--- src/rtl/tomasulo_pkg.sv ---
// Shared Tomasulo core definitions: ALU op codes, ALU issue FSM states, default tag width.
package tomasulo_pkg;

  localparam int TAG_W_DEFAULT = 3;

  localparam logic [3:0] ALU_ADD  = 4'd1;
  localparam logic [3:0] ALU_SUB  = 4'd2;
  localparam logic [3:0] ALU_AND  = 4'd3;
  localparam logic [3:0] ALU_OR   = 4'd4;
  localparam logic [3:0] ALU_XOR  = 4'd5;
  localparam logic [3:0] ALU_SLL  = 4'd6;
  localparam logic [3:0] ALU_SRL  = 4'd7;
  localparam logic [3:0] ALU_SRA  = 4'd8;
  localparam logic [3:0] ALU_SLT  = 4'd9;
  localparam logic [3:0] ALU_SLTU = 4'd10;
  localparam logic [3:0] ALU_AOUT = 4'd11;
  localparam logic [3:0] ALU_BOUT = 4'd12;

  typedef enum logic [0:0] {
    ST_IDLE = 1'b0,
    ST_EXEC = 1'b1
  } alu_state_e;

endpackage

--- src/rtl/rr_arbiter.sv ---
// Request arbiter producing a one-hot grant and its index.
// Build option ALU_ISSUE_RR_EN: round-robin from ptr; otherwise fixed priority, lowest index wins.
module rr_arbiter
  import tomasulo_pkg::*;
#(
  parameter int N     = 4,
  parameter int IDX_W = (N > 1) ? $clog2(N) : 1
) (
  input  logic [N-1:0]     req,
`ifdef ALU_ISSUE_RR_EN
  input  logic [IDX_W-1:0] ptr,
`endif
  output logic [N-1:0]     gnt,
  output logic [IDX_W-1:0] idx,
  output logic             any
);

`ifdef ALU_ISSUE_RR_EN
  // Scan from the farthest offset down so the entry closest to ptr wins.
  always_comb begin
    int cand;
    gnt  = {N{1'b0}};
    idx  = {IDX_W{1'b0}};
    any  = 1'b0;
    cand = 0;
    for (int k = N - 1; k >= 0; k--) begin
      cand = (int'(ptr) + k >= N) ? (int'(ptr) + k - N) : (int'(ptr) + k);
      if (req[cand]) begin
        gnt       = {N{1'b0}};
        gnt[cand] = 1'b1;
        idx       = IDX_W'(cand);
        any       = 1'b1;
      end else begin
        any = any;
      end
    end
  end
`else
  // Scan from the top down so the lowest requesting index wins.
  always_comb begin
    gnt = {N{1'b0}};
    idx = {IDX_W{1'b0}};
    any = 1'b0;
    for (int k = N - 1; k >= 0; k--) begin
      if (req[k]) begin
        gnt    = {N{1'b0}};
        gnt[k] = 1'b1;
        idx    = IDX_W'(k);
        any    = 1'b1;
      end else begin
        any = any;
      end
    end
  end
`endif

endmodule

--- src/rtl/alu_issue_ctrl.sv ---
// Issue controller and one-entry result buffer for the shared integer ALU.
// Build option ALU_ISSUE_RR_EN selects round-robin arbitration (fixed priority when undefined).
module alu_issue_ctrl
  import tomasulo_pkg::*;
#(
  parameter int N_RS  = 4,
  parameter int TAG_W = TAG_W_DEFAULT
) (
  input  logic                  clk,
  input  logic                  rst_n,
  input  logic                  flush,
  input  logic [N_RS-1:0]       req,
  input  logic [4*N_RS-1:0]     req_op,
  input  logic [32*N_RS-1:0]    req_a,
  input  logic [32*N_RS-1:0]    req_b,
  input  logic [TAG_W*N_RS-1:0] req_tag,
  output logic [N_RS-1:0]       grant,
  output logic                  alu_en,
  output logic [3:0]            alu_ctrl,
  output logic [31:0]           alu_a,
  output logic [31:0]           alu_b,
  input  logic [31:0]           alu_res,
  input  logic                  alu_overflow,
  input  logic                  alu_finish,
  output logic                  cdb_valid,
  output logic [TAG_W-1:0]      cdb_tag,
  output logic [31:0]           cdb_data,
  output logic                  cdb_ovf,
  input  logic                  cdb_ready
);

  localparam int IDX_W = (N_RS > 1) ? $clog2(N_RS) : 1;

  alu_state_e        state_r;
  alu_state_e        state_nxt_s;
  logic [N_RS-1:0]   arb_gnt_s;
  logic [IDX_W-1:0]  sel_idx_s;
  logic              arb_any_s;
  logic              issue_s;
  logic              capture_s;
  logic [TAG_W-1:0]  tag_r;
  logic              cdb_valid_r;
  logic [TAG_W-1:0]  cdb_tag_r;
  logic [31:0]       cdb_data_r;
  logic              cdb_ovf_r;

  // Issue only into an empty or draining buffer, so a capture can never overrun it.
  assign issue_s   = (state_r == ST_IDLE) && arb_any_s && (!cdb_valid_r || cdb_ready) && !flush;
  assign capture_s = (state_r == ST_EXEC) && alu_finish && !flush;

`ifdef ALU_ISSUE_RR_EN
  logic [IDX_W-1:0] ptr_r;

  // Round-robin pointer moves just past the winner, and only on a grant.
  always_ff @(posedge clk or negedge rst_n) begin
    if (!rst_n) begin
      ptr_r <= {IDX_W{1'b0}};
    end else if (issue_s) begin
      ptr_r <= (int'(sel_idx_s) == N_RS - 1) ? {IDX_W{1'b0}} : sel_idx_s + IDX_W'(1);
    end else begin
      ptr_r <= ptr_r;
    end
  end
`endif

  rr_arbiter #(
    .N     (N_RS),
    .IDX_W (IDX_W)
  ) u_arb (
    .req (req),
`ifdef ALU_ISSUE_RR_EN
    .ptr (ptr_r),
`endif
    .gnt (arb_gnt_s),
    .idx (sel_idx_s),
    .any (arb_any_s)
  );

  // Next state and the combinational ALU handshake.
  always_comb begin
    state_nxt_s = state_r;
    grant       = {N_RS{1'b0}};
    alu_en      = 1'b0;
    alu_ctrl    = 4'd0;
    alu_a       = 32'd0;
    alu_b       = 32'd0;
    case (state_r)
      ST_IDLE: begin
        if (issue_s) begin
          grant       = arb_gnt_s;
          alu_en      = 1'b1;
          alu_ctrl    = req_op[int'(sel_idx_s)*4 +: 4];
          alu_a       = req_a[int'(sel_idx_s)*32 +: 32];
          alu_b       = req_b[int'(sel_idx_s)*32 +: 32];
          state_nxt_s = ST_EXEC;
        end else begin
          state_nxt_s = ST_IDLE;
        end
      end
      ST_EXEC: begin
        if (flush || alu_finish) begin
          state_nxt_s = ST_IDLE;
        end else begin
          state_nxt_s = ST_EXEC;
        end
      end
      default: begin
        state_nxt_s = ST_IDLE;
      end
    endcase
  end

  // FSM state register.
  always_ff @(posedge clk or negedge rst_n) begin
    if (!rst_n) begin
      state_r <= ST_IDLE;
    end else begin
      state_r <= state_nxt_s;
    end
  end

  // Tag of the in-flight op, attached to its result at capture.
  always_ff @(posedge clk or negedge rst_n) begin
    if (!rst_n) begin
      tag_r <= {TAG_W{1'b0}};
    end else if (issue_s) begin
      tag_r <= req_tag[int'(sel_idx_s)*TAG_W +: TAG_W];
    end else begin
      tag_r <= tag_r;
    end
  end

  // Result buffer: flush squashes, capture beats a same-edge drain, drain keeps data.
  always_ff @(posedge clk or negedge rst_n) begin
    if (!rst_n) begin
      cdb_valid_r <= 1'b0;
      cdb_tag_r   <= {TAG_W{1'b0}};
      cdb_data_r  <= 32'd0;
      cdb_ovf_r   <= 1'b0;
    end else if (flush) begin
      cdb_valid_r <= 1'b0;
    end else if (capture_s) begin
      cdb_valid_r <= 1'b1;
      cdb_tag_r   <= tag_r;
      cdb_data_r  <= alu_res;
      cdb_ovf_r   <= alu_overflow;
    end else if (cdb_ready) begin
      cdb_valid_r <= 1'b0;
    end else begin
      cdb_valid_r <= cdb_valid_r;
    end
  end

  assign cdb_valid = cdb_valid_r;
  assign cdb_tag   = cdb_tag_r;
  assign cdb_data  = cdb_data_r;
  assign cdb_ovf   = cdb_ovf_r;

endmodule

--- config.mk ---
export PLATFORM = asap7
export DESIGN_NAME = alu_issue_ctrl
export DESIGN_NICKNAME = d
export VERILOG_FILES = /design/src/rtl/tomasulo_pkg.sv /design/src/rtl/rr_arbiter.sv /design/src/rtl/alu_issue_ctrl.sv
export SDC_FILE = /design/constraint.sdc
export NUM_CORES = 1
export LEC_CHECK = 0
export CAP_MARGIN = 15
export CORE_AREA = 1.5 1.5 13.5 13.7
export CORNER = TC
export DETAILED_ROUTE_END_ITERATION = 16
export DIE_AREA = 0 0 15 15.2
export DONT_BUFFER_PORTS = 1
export GPL_ROUTABILITY_DRIVEN = 0
export GPL_TIMING_DRIVEN = 0
export HOLD_SLACK_MARGIN = 2.0
export PLACE_DENSITY = 0.74
export SETUP_SLACK_MARGIN = 5.0
export SLEW_MARGIN = 0
export SYNTH_ARGS = -nofsm -noshare
export SYNTH_HDL_FRONTEND = slang
export SYNTH_SLANG_ARGS = --single-unit
--- constraint.sdc ---
# times in ps, capacitances in fF
create_clock -name clk -period 645 [get_ports clk]
set_input_delay 64.5 -clock clk [delete_from_list [all_inputs] [get_ports clk]]
set_output_delay 64.5 -clock clk [all_outputs]
set_load 0.5 [all_outputs]
==> results of run 1 <==
[registers in the layout, indices dropped and copies added (netlist names)]
signal     count
cdb_data      32
cdb_tag        3
tag_r          3
cdb_ovf        1
cdb_valid      1
state_r        1
[placed cells by master, fill, tap and decap left out, types with 2 or more instances in the layout]
cell type,synthesis,final
BUFx4,0,5
AND3x1,173,173
OA21x2,71,71
AND2x2,120,120
OA31x2,68,68
BUFx2,55,57
OR4x1,4,4
INVx3,0,2
AOI22x1,3,3
AO21x1,34,34
NAND2x1,4,4
BUFx3,10,10
TIEHIx1,1,41
AND2x4,20,20
BUFx12f,2,2
INVx2,2,2
AND4x1,4,4
AOI211x1,3,3
BUFx6f,2,2
OA211x2,3,3
DFFASRHQNx1,41,41
INVx1,42,42
NAND2x2,2,2
[power by group]
| part | internal [mW] | switching, mW | leakage (nW) | total (mW) |
|---|---|---|---|---|
| clock | 0.0165 | 0.0263 | 0.904 | 0.0428 |
| sequential | 0.0933 | 0.00703 | 7.00 | 0.100 |
| combinational | 0.0638 | 0.0660 | 60.0 | 0.130 |
[critical path, cell delays in order (launching register included)]
cell         delay (ps)
DFFASRHQNx1          64
OR2x2                30
AND3x4               34
NAND2x2              26
INVx5                18
BUFx3                30
OA31x2               34
[what timing repair did]
action	CTS	global route
hold buffers	2	0
hold endpoints to repair	42	0
setup buffers	0	0
[metal layers]
layer,track usage (%),vias to the layer above,wire (um)
M1,-,2407,-
M4,12.78,257,611
M5,10.92,10,403
M7,0,-,0
M6,0.5484,6,11
M2,24.07,3348,759
M3,23.89,785,1095
[cell usage after synthesis (all sizes together) (2+ instances only)]
library cell	count	share of area, %
AND2	140	17
AND3	174	19
AND4	4	0.51
AO21	34	3.7
AOI211	3	0.65
AOI22	3	0.54
BUF	70	7.2
DFFASRHQN	41	19
INV	45	2.6
NAND2	6	0.80
NOR2	2	0.29
OA21	71	9.0
OA211	3	0.43
OA31	68	18
OR4	4	0.51
[cells by family (layout without fill, tap and decap cells)]
family,Yosys count,count (layout),synth area share [%]
flip-flops,41,41,19.28
other,1,41,0.05427
AO/OA/AOI/OAI,183,183,32.91
buffers and inverters,115,125,9.768
AND/OR/NAND/NOR,332,332,37.99
[cell type report]
cell class              instances  area [um^2]  area share (%)
plain buffers                  70        5.817           6.778
inverters                      45        2.056           2.395
well taps                      88        2.566           2.990
clock inverters                 3       0.2624          0.3058
clock buffers                   5       0.5103          0.5945
flip-flops and latches         41        15.54           18.11
tie cells                      41        1.793           2.089
multi-input cells             515        57.14           66.57
repair buffers                  2       0.1458          0.1699
[through the flow]
| stage | util, % | worst slack [ps] |
|---|---|---|
| 5_1_grt | 60.27 | 272.1 |
| 3_5_place_dp | 59.62 | 346.8 |
| 3_3_place_gp | 59.62 | 347.8 |
| 6_report | 60.27 | 281.6 |
| 4_1_cts | 60.27 | 282.9 |
| 2_1_floorplan | - | 369.5 |
[worst paths after layout]
check	from	endpoint	slack [ps]	cells past startpoint
worst max-delay path	cdb_valid$_DFFE_PN0P_	alu_a[15]	282	6
worst min-delay path	flush	cdb_valid$_DFFE_PN0P_	13	2
worst max register to register	cdb_valid$_DFFE_PN0P_	tag_r[0]$_DFFE_PN0P_	395	6
worst min register to register	tag_r[2]$_DFFE_PN0P_	tag_r[2]$_DFFE_PN0P_	60	1
max in group asynchronous	rst_n	tag_r[0]$_DFFE_PN0P_	571	1
min in group asynchronous	rst_n	cdb_data[25]$_DFFE_PN0P_	37	1
==> impl_metrics.csv, run 1 <==
group,metric,value,unit
yosys,synth-seq-area-share,19.28,%
global_route,grt.total_usage,14.32,%
floorplanning,dieArea,228.0,um^2
finish,diodes,0,
critical_path,required,581,ps
finish,final_cells,810,
drt,drcViolationCount,0,
global_route,grt_first_pass_wirelength,4006,um
sta,relSlewSlack,45.35,%
yosys,syn_avg_cell_area,0.1199,um^2
power,cellLeakagePower,67.90,nW
drt,avgRoutedWirePerCell,3.558,um
floorplanning,io-pin-count,436,
drt,firstDrtPassIters,4,
drt,antenna_left,0,
global_route,grt_pass1_vias,6625,
placed_design,dpl.hpwl,2494,um
floorplanning,die_w,15,um
run,cap_violations,0,
yosys,synth_seq_cells,41,
floorplanning,placementRows,44,
yosys,synth_area,80.60,um^2
floorplanning,fp.dieH,15.20,um
sta,rsz0062_at_grt,"no",
critical_path,end_kind,"primary output",
power,power,0.2729,mW
sta,finalHoldViolations,0,
cts,tritoncts,"built",
floorplanning,start_util,56.59,%
sta,holdWs,13.14,ps
sta,max_freq,2752,MHz
finish,fillers,783,
power,power_density,3179,nW/um^2
sta,fin_crit_sh,56.34,%
run_status,status,"complete, no violations",
sta,final.setup_skew,4.192,ps
critical_path,critPathLaunchType,"flop",
cts,htree_levels,2,
placed_design,io_buffers,0,
critical_path,cp_max_fo,10,
cts,cts_max_path_buffers,2,
placed_design,placedCellCount,800,
global_route,grt-ovfl-total,0,
yosys,ys_types,29,
drt,viasPerCell,8.411,
cts,path_clk_slew,27,ps
critical_path,cp.arrival,299,ps
finish,final_cell_area,85.83,um^2
sta,fin_tns_setup,0,ps
cts,cts.sinks,41,
cts,cts_resized,0,
sta,drv_slew,0,
global_route,grt_max_degree,42,
yosys,ys_async_sr_fraction,100.0,%
min_path,hold_path.class,"primary input to flop",
sta,period_needed,363.4,ps
yosys,synthCells,672,
placed_design,placed_cell_area,84.91,um^2
critical_path,crit_type,"flop to primary output",
cts,clkLatencyLatePin,57,ps
drt,dr_total_vias,6813,
cts,clock-root-buffer,"BUFx4",
cts,cts_made_buffers,5,
sta,tightestPinTransition,174.9,ps
yosys,synth_ff_type,"DFFASRHQNx1",
finish,syn_to_final_growth,6.495,%
finish,final_layout_size_suffix_gt1_share,51.25,%
floorplanning,design.core.area,142.4,um^2
yosys,yosys_warnings,1,
drt,wl,2882,um
sta,setup_viol,0,
power,vdd.ir_drop.worst,1218,uV
finish,nNetsFinal,1047,
drt,drtIter0Drc,73,
Power figures use the tool's default switching activity.
==> inputs of run 2 (changes only) <==
==> constraint.sdc (replaced) <==
# times in ps, capacitances in fF
create_clock -name clk -period 362 [get_ports clk]
set_input_delay 36.2 -clock clk [delete_from_list [all_inputs] [get_ports clk]]
set_output_delay 36.2 -clock clk [all_outputs]
set_load 0.5 [all_outputs]
==> impl_metrics.csv, run 2 (same netlist as run 1, synthesis figures left out) <==
group,metric,value,unit
run_status,status,"complete, no violations",
critical_path,cp_max_fo,10,
finish,final_layout_size_suffix_gt1_share,53.87,%
drt,wl_m2,766,um
floorplanning,fp.dieH,15.20,um
placed_design,io_buffers,0,
floorplanning,start_util,56.59,%
cts,cts_setup_buffers,0,
cts,cts_resized,0,
cts,cts_made_buffers,5,
placed_design,dpl.hpwl,2494,um
sta,final.setup_skew,3.065,ps
drt,viasPerCell,8.336,
critical_path,crit_type,"flop to primary output",
power,intPower,0.3151,mW
power,vdd.ir_drop.worst,2174,uV
global_route,grt-ovfl-total,0,
drt,antenna_left,0,
finish,final_cell_mix,"AND3x1 (173), AND2x2 (120), BUFx2 (98)",
critical_path,required,326,ps
finish,layout_commonest_cell,"AND3x1",
finish,multi_input_area,57.14,um^2
power,power_density,5578,nW/um^2
global_route,grt.total_usage,14.63,%
power,p_comb_share,48.5,%
sta,max_freq,2977,MHz
power,netSwitchingFraction,36.40,%
sta,finalHoldViolations,0,
critical_path,critPathLaunchType,"flop",
placed_design,placedCellCount,800,
finish,fillers,761,
sta,fin_tns_setup,0,ps
cts,htree_levels,2,
global_route,grt_max_degree,42,
cts,cts_max_path_buffers,2,
finish,ff_latch_area,15.54,um^2
global_route,grt_pass1_vias,6846,
sta,setup_viol,0,
finish,fin_util,62.37,%
drt,firstDrtPassIters,6,
sta,period_needed,335.9,ps
finish,final_cells,851,
power,clkPwrFrac,15.3,%
drt,drcViolationCount,0,
finish,diodes,0,
critical_path,cp.arrival,300,ps
cts,tritoncts,"built",
cts,path_clk_slew,26,ps
sta,tightestPinTransition,179.6,ps
cts,cts.sinks,41,
power,switching_power,0.1804,mW
drt,drtIter0Drc,92,
sta,fin_crit_sh,92.79,%
drt,wl,2947,um
power,cellLeakagePower,70.81,nW
critical_path,end_kind,"primary output",
drt,dr_total_vias,7094,
finish,syn_to_final_growth,10.20,%
min_path,hold_path.class,"primary input to flop",
finish,nNetsFinal,1088,
drt,avgRoutedWirePerCell,3.463,um
run,cap_violations,0,
power,sequentialPowerShare,36.1,%
floorplanning,design.core.area,142.4,um^2
floorplanning,placementRows,44,
floorplanning,io-pin-count,436,
cts,clock-root-buffer,"BUFx4",
drt,m4_wirelength,612,um
drt,wl_m3,1153,um
finish,largest_reg_flops,32,
sta,relSlewSlack,43.87,%
cts,clkLatencyLatePin,56,ps
floorplanning,dieArea,228.0,um^2
global_route,grt_first_pass_wirelength,4105,um
sta,rsz0062_at_grt,"no",
sta,drv_slew,0,
floorplanning,die_w,15,um
[run 2: changes by cell type in the layout (fill, tap and decap cells not counted)]
| cell | before | now |
|---|---|---|
| BUFx2 | 57 | 98 |
[run 2: routing by layer]
metal  track usage [%]  part of all wire (%)  vias up
M3               25.05                    39      827
M1                   -                     -     2489
M7                   0                     0        -
M6              0.4113                  0.27        6
M2               24.40                    26     3492
M4               12.79                    21      274
M5               10.92                    14        6
[run 2: per-stage QoR]
step / hold WS [ps] / worst slack (ps) / instance area (um^2) / power, mW
floorplan: 15.04 / 118.4 / 82.35 / 0.3780
global placement: 16.00 / 95.75 / 84.91 / 0.4071
detailed placement: 16.03 / 94.36 / 84.91 / 0.4105
CTS: 4.650 / 28.24 / 88.82 / 0.4961
global route: 4.065 / 16.81 / 88.82 / 0.5128
finish: 5.596 / 26.11 / 88.82 / 0.4955
[run 2: final timing paths]
check / startpoint / cells past startpoint / slack, ps / endpoint
hold reg to reg: tag_r[2]$_DFFE_PN0P_ / 1 / 60 / tag_r[2]$_DFFE_PN0P_
max in group asynchronous: rst_n / 1 / 315 / tag_r[0]$_DFFE_PN0P_
setup / recovery: cdb_valid$_DFFE_PN0P_ / 6 / 26 / alu_a[15]
min in group asynchronous: rst_n / 1 / 6 / cdb_data[31]$_DFFE_PN0P_
hold / removal: req_tag[0] / 3 / 6 / tag_r[0]$_DFFE_PN0P_
setup reg to reg: cdb_valid$_DFFE_PN0P_ / 6 / 111 / tag_r[0]$_DFFE_PN0P_
[run 2: critical path, cell delays in order, from the launching register on]
cell and delay (ps):
DFFASRHQNx1 64, OR2x2 31, AND3x4 34, NAND2x2 26
INVx5 19, BUFx3 30, OA31x2 34
[run 2: final cells by class]
class                           instances  share of cell area (%)
Buffer                                 70                   6.550
Clock buffer                            5                  0.5745
Clock inverter                          3                  0.2955
Inverter                               45                   2.315
Multi-Input combinational cell        515                   64.33
Sequential cell                        41                   17.50
Tap cell                               88                   2.889
Tie cell                               41                   2.019
Timing Repair Buffer                   43                   3.529
[run 2: what timing repair did]
item / in CTS / in global routing
hold buffers: 43 / 0
setup endpoints to repair: 0 / 0
hold endpoints to repair: 78 / 0
[run 2: power groups by stage]
stage	sequential (mW)	clock, mW	combinational (mW)
2_1_floorplan	0.181	0	0.197
4_1_cts	0.179	0.0770	0.240
5_1_grt	0.180	0.0807	0.252
3_3_place_gp	0.182	0	0.225
3_5_place_dp	0.183	0	0.228
6_report	0.179	0.0760	0.240
==> inputs of run 3 (changes only) <==
--- a/config.mk
+++ b/config.mk
@@ -5,18 +5,20 @@
 export SDC_FILE = /design/constraint.sdc
 export NUM_CORES = 1
 export LEC_CHECK = 0
+export ABC_AREA = 1
 export CAP_MARGIN = 15
-export CORE_AREA = 1.5 1.5 13.5 13.7
+export CORE_AREA = 1.5 1.5 13.4 13.6
 export CORNER = TC
 export DETAILED_ROUTE_END_ITERATION = 16
-export DIE_AREA = 0 0 15 15.2
+export DIE_AREA = 0 0 14.9 15.1
 export DONT_BUFFER_PORTS = 1
 export GPL_ROUTABILITY_DRIVEN = 0
 export GPL_TIMING_DRIVEN = 0
 export HOLD_SLACK_MARGIN = 2.0
-export PLACE_DENSITY = 0.74
+export PLACE_DENSITY = 0.79
 export SETUP_SLACK_MARGIN = 5.0
 export SLEW_MARGIN = 0
 export SYNTH_ARGS = -nofsm -noshare
 export SYNTH_HDL_FRONTEND = slang
 export SYNTH_SLANG_ARGS = --single-unit
+export TNS_END_PERCENT = 5
==> impl_metrics.csv, run 3 <==
group,metric,value,unit
run_status,status,"complete, no violations",
finish,final_layout_size_suffix_gt1_share,24.39,%
run,cap_violations,0,
critical_path,end_kind,"primary output",
global_route,grt_use_m3,25.99,%
floorplanning,die_w,14.90,um
floorplanning,design.core.area,141.1,um^2
yosys,yosys-top-cells-count,"AOI21x1 (217), INVx1 (189), NAND2x1 (79)",
power,cellLeakagePower,67.45,nW
yosys,synthDominantCellAreaShare,29.76,%
yosys,synth_compound_area_share,43.35,%
min_path,hold_path.class,"primary input to async pin",
finish,largest_reg_flops,32,
floorplanning,placementRows,44,
floorplanning,dieArea,225.0,um^2
critical_path,required,326,ps
finish,final_cell_mix,"AOI21x1 (217), INVx1 (189), BUFx2 (101)",
cts,clock-root-buffer,"BUFx4",
sta,drv_slew,0,
yosys,synthCells,816,
global_route,grt_busiest_layer,"M3",
finish,diodes,0,
global_route,gr-usage-m2,25.77,%
placed_design,dpl.hpwl,2382,um
sta,finalHoldViolations,0,
critical_path,critPathLaunchType,"flop",
drt,avgRoutedWirePerCell,2.817,um
yosys,synth_area,85.06,um^2
global_route,grtUsagem4,12.52,%
finish,syn_to_final_growth,13.03,%
power,vdd.ir_drop.worst,2468,uV
critical_path,cp_max_fo,10,
yosys,syn_avg_cell_area,0.1042,um^2
yosys,synth.most_common_cell,"AOI21x1",
sta,tightestPinTransition,191.4,ps
yosys,synth-adder-area-share,0,%
floorplanning,start_util,60.27,%
placed_design,io_buffers,0,
cts,clkLatencyLatePin,57,ps
yosys,synth_ff_type,"DFFASRHQNx1",
global_route,grt.total_usage,14.98,%
yosys,synth_xor_area_share,0,%
drt,antenna_left,0,
drt,firstDrtPassIters,4,
yosys,yosys_warnings,1,
cts,cts_made_buffers,5,
cts,cts_max_path_buffers,2,
cts,htree_levels,2,
drt,drtIter0Drc,95,
sta,rsz0062_at_grt,"yes",
finish,layout_commonest_cell,"AOI21x1",
global_route,grt_pass1_vias,7389,
floorplanning,fp.dieH,15.10,um
global_route,grt_first_pass_wirelength,4212,um
sta,period_needed,346.7,ps
drt,wl,2904,um
yosys,ys_async_sr_fraction,100.0,%
yosys,synth_comb_area_leader,"compound AO/OA/AOI/OAI gates",
power,power_density,6581,nW/um^2
drt,drcViolationCount,0,
global_route,grt-ovfl-total,0,
critical_path,cp.arrival,310,ps
finish,fillers,763,
yosys,yosys.area_share.simple,20.40,%
global_route,grt_max_degree,42,
yosys,synth_seq_cells,41,
yosys,synth-seq-area-share,18.27,%
sta,max_freq,2885,MHz
sta,holdWs,6.915,ps
cts,cts.sinks,41,
placed_design,placedCellCount,944,
critical_path,crit_type,"flop to primary output",
sta,setup_viol,0,
yosys,synthTopCellsByArea,"AOI21x1 (30%), DFFASRHQNx1 (18%), INVx1 (9.7%)",
yosys,ys_types,24,
sta,relSlewSlack,40.19,%
cts,path_clk_slew,25,ps
sta,final.setup_skew,3.619,ps
finish,final_cells,1031,
cts,tritoncts,"built",
floorplanning,io-pin-count,436,
cts,cts_setup_buffers,0,
sta,fin_crit_sh,95.76,%
sta,fin_tns_setup,0,ps
yosys,yosys.area.top_type,"AOI21x1",
drt,viasPerCell,7.299,
drt,dr_total_vias,7525,
finish,nNetsFinal,1268,
==> run 3: what timing repair did <==
item / in CTS / in global routing
setup endpoints to repair: 0 / 15
hold buffers: 79 / 0
resized for setup: 0 / 0
hold endpoints to repair: 79 / 0
==> run 3: worst paths after layout <==
path / startpoint / endpoint / slack (ps) / cells past startpoint
worst max-delay path: cdb_valid$_DFFE_PN0P_ / alu_b[24] / 15 / 6
worst min-delay path: rst_n / cdb_data[20]$_DFFE_PN0P_ / 7 / 1
worst max register to register: cdb_valid$_DFFE_PN0P_ / tag_r[2]$_DFFE_PN0P_ / 84 / 8
worst min register to register: tag_r[0]$_DFFE_PN0P_ / cdb_tag[0]$_DFFE_PN0P_ / 66 / 2
max in group asynchronous: rst_n / cdb_data[9]$_DFFE_PN0P_ / 310 / 1
min in group clk: cdb_ready / cdb_valid$_DFFE_PN0P_ / 10 / 3
==> run 3: layout make-up <==
class                   instances  area (um^2)  area share [%]
multi-input cells             521        54.22           56.40
flip-flops and latches         41        15.54           16.17
inverters                     191        8.398           8.735
plain buffers                  62        6.853           7.128
repair buffers                 79        5.759           5.990
well taps                      88        2.566           2.669
tie cells                      41        1.793           1.865
clock buffers                   7       0.9185          0.9554
clock inverters                 1      0.08748         0.09099
==> run 3: through the flow <==
stage / area [um^2] / util, % / setup WS (ps) / power, mW
2_1_floorplan: 86.81 / - / 115.1 / 0.4523
3_3_place_gp: 89.38 / 63.33 / 82.18 / 0.4842
3_5_place_dp: 89.38 / 63.33 / 80.10 / 0.4879
4_1_cts: 96.14 / 68.12 / 14.69 / 0.6269
5_1_grt: 96.14 / 68.12 / 1.199 / 0.6566
6_report: 96.14 / 68.12 / 15.35 / 0.6327
==> run 3: metal layers <==
| layer | vias up | wire length [um] |
|---|---|---|
| M1 | 2737 | - |
| M2 | 3725 | 775 |
| M3 | 804 | 1168 |
| M4 | 253 | 590 |
| M5 | 4 | 365 |
| M6 | 2 | 4 |
| M7 | - | 0 |
==> run 3: logic make-up (layout without fill, tap and decap cells) <==
family / count (synthesis) / in the layout
other cells: 1 / 41
compound gates: 325 / 325
flops: 41 / 41
simple gates: 196 / 196
buf+inv: 253 / 340
==> run 3: critical path, cell delays in order, from the launching register on <==
cell	delay, ps
DFFASRHQNx1	68
NOR2x1	22
NOR3x1	29
NAND2x1	25
BUFx2	42
BUFx3	43
AOI21x1	20
==> run 3: power by group <==
group	switching (mW)	internal (mW)
Clock	0.0452	0.0494
Combinational	0.183	0.154
Sequential	0.0280	0.174
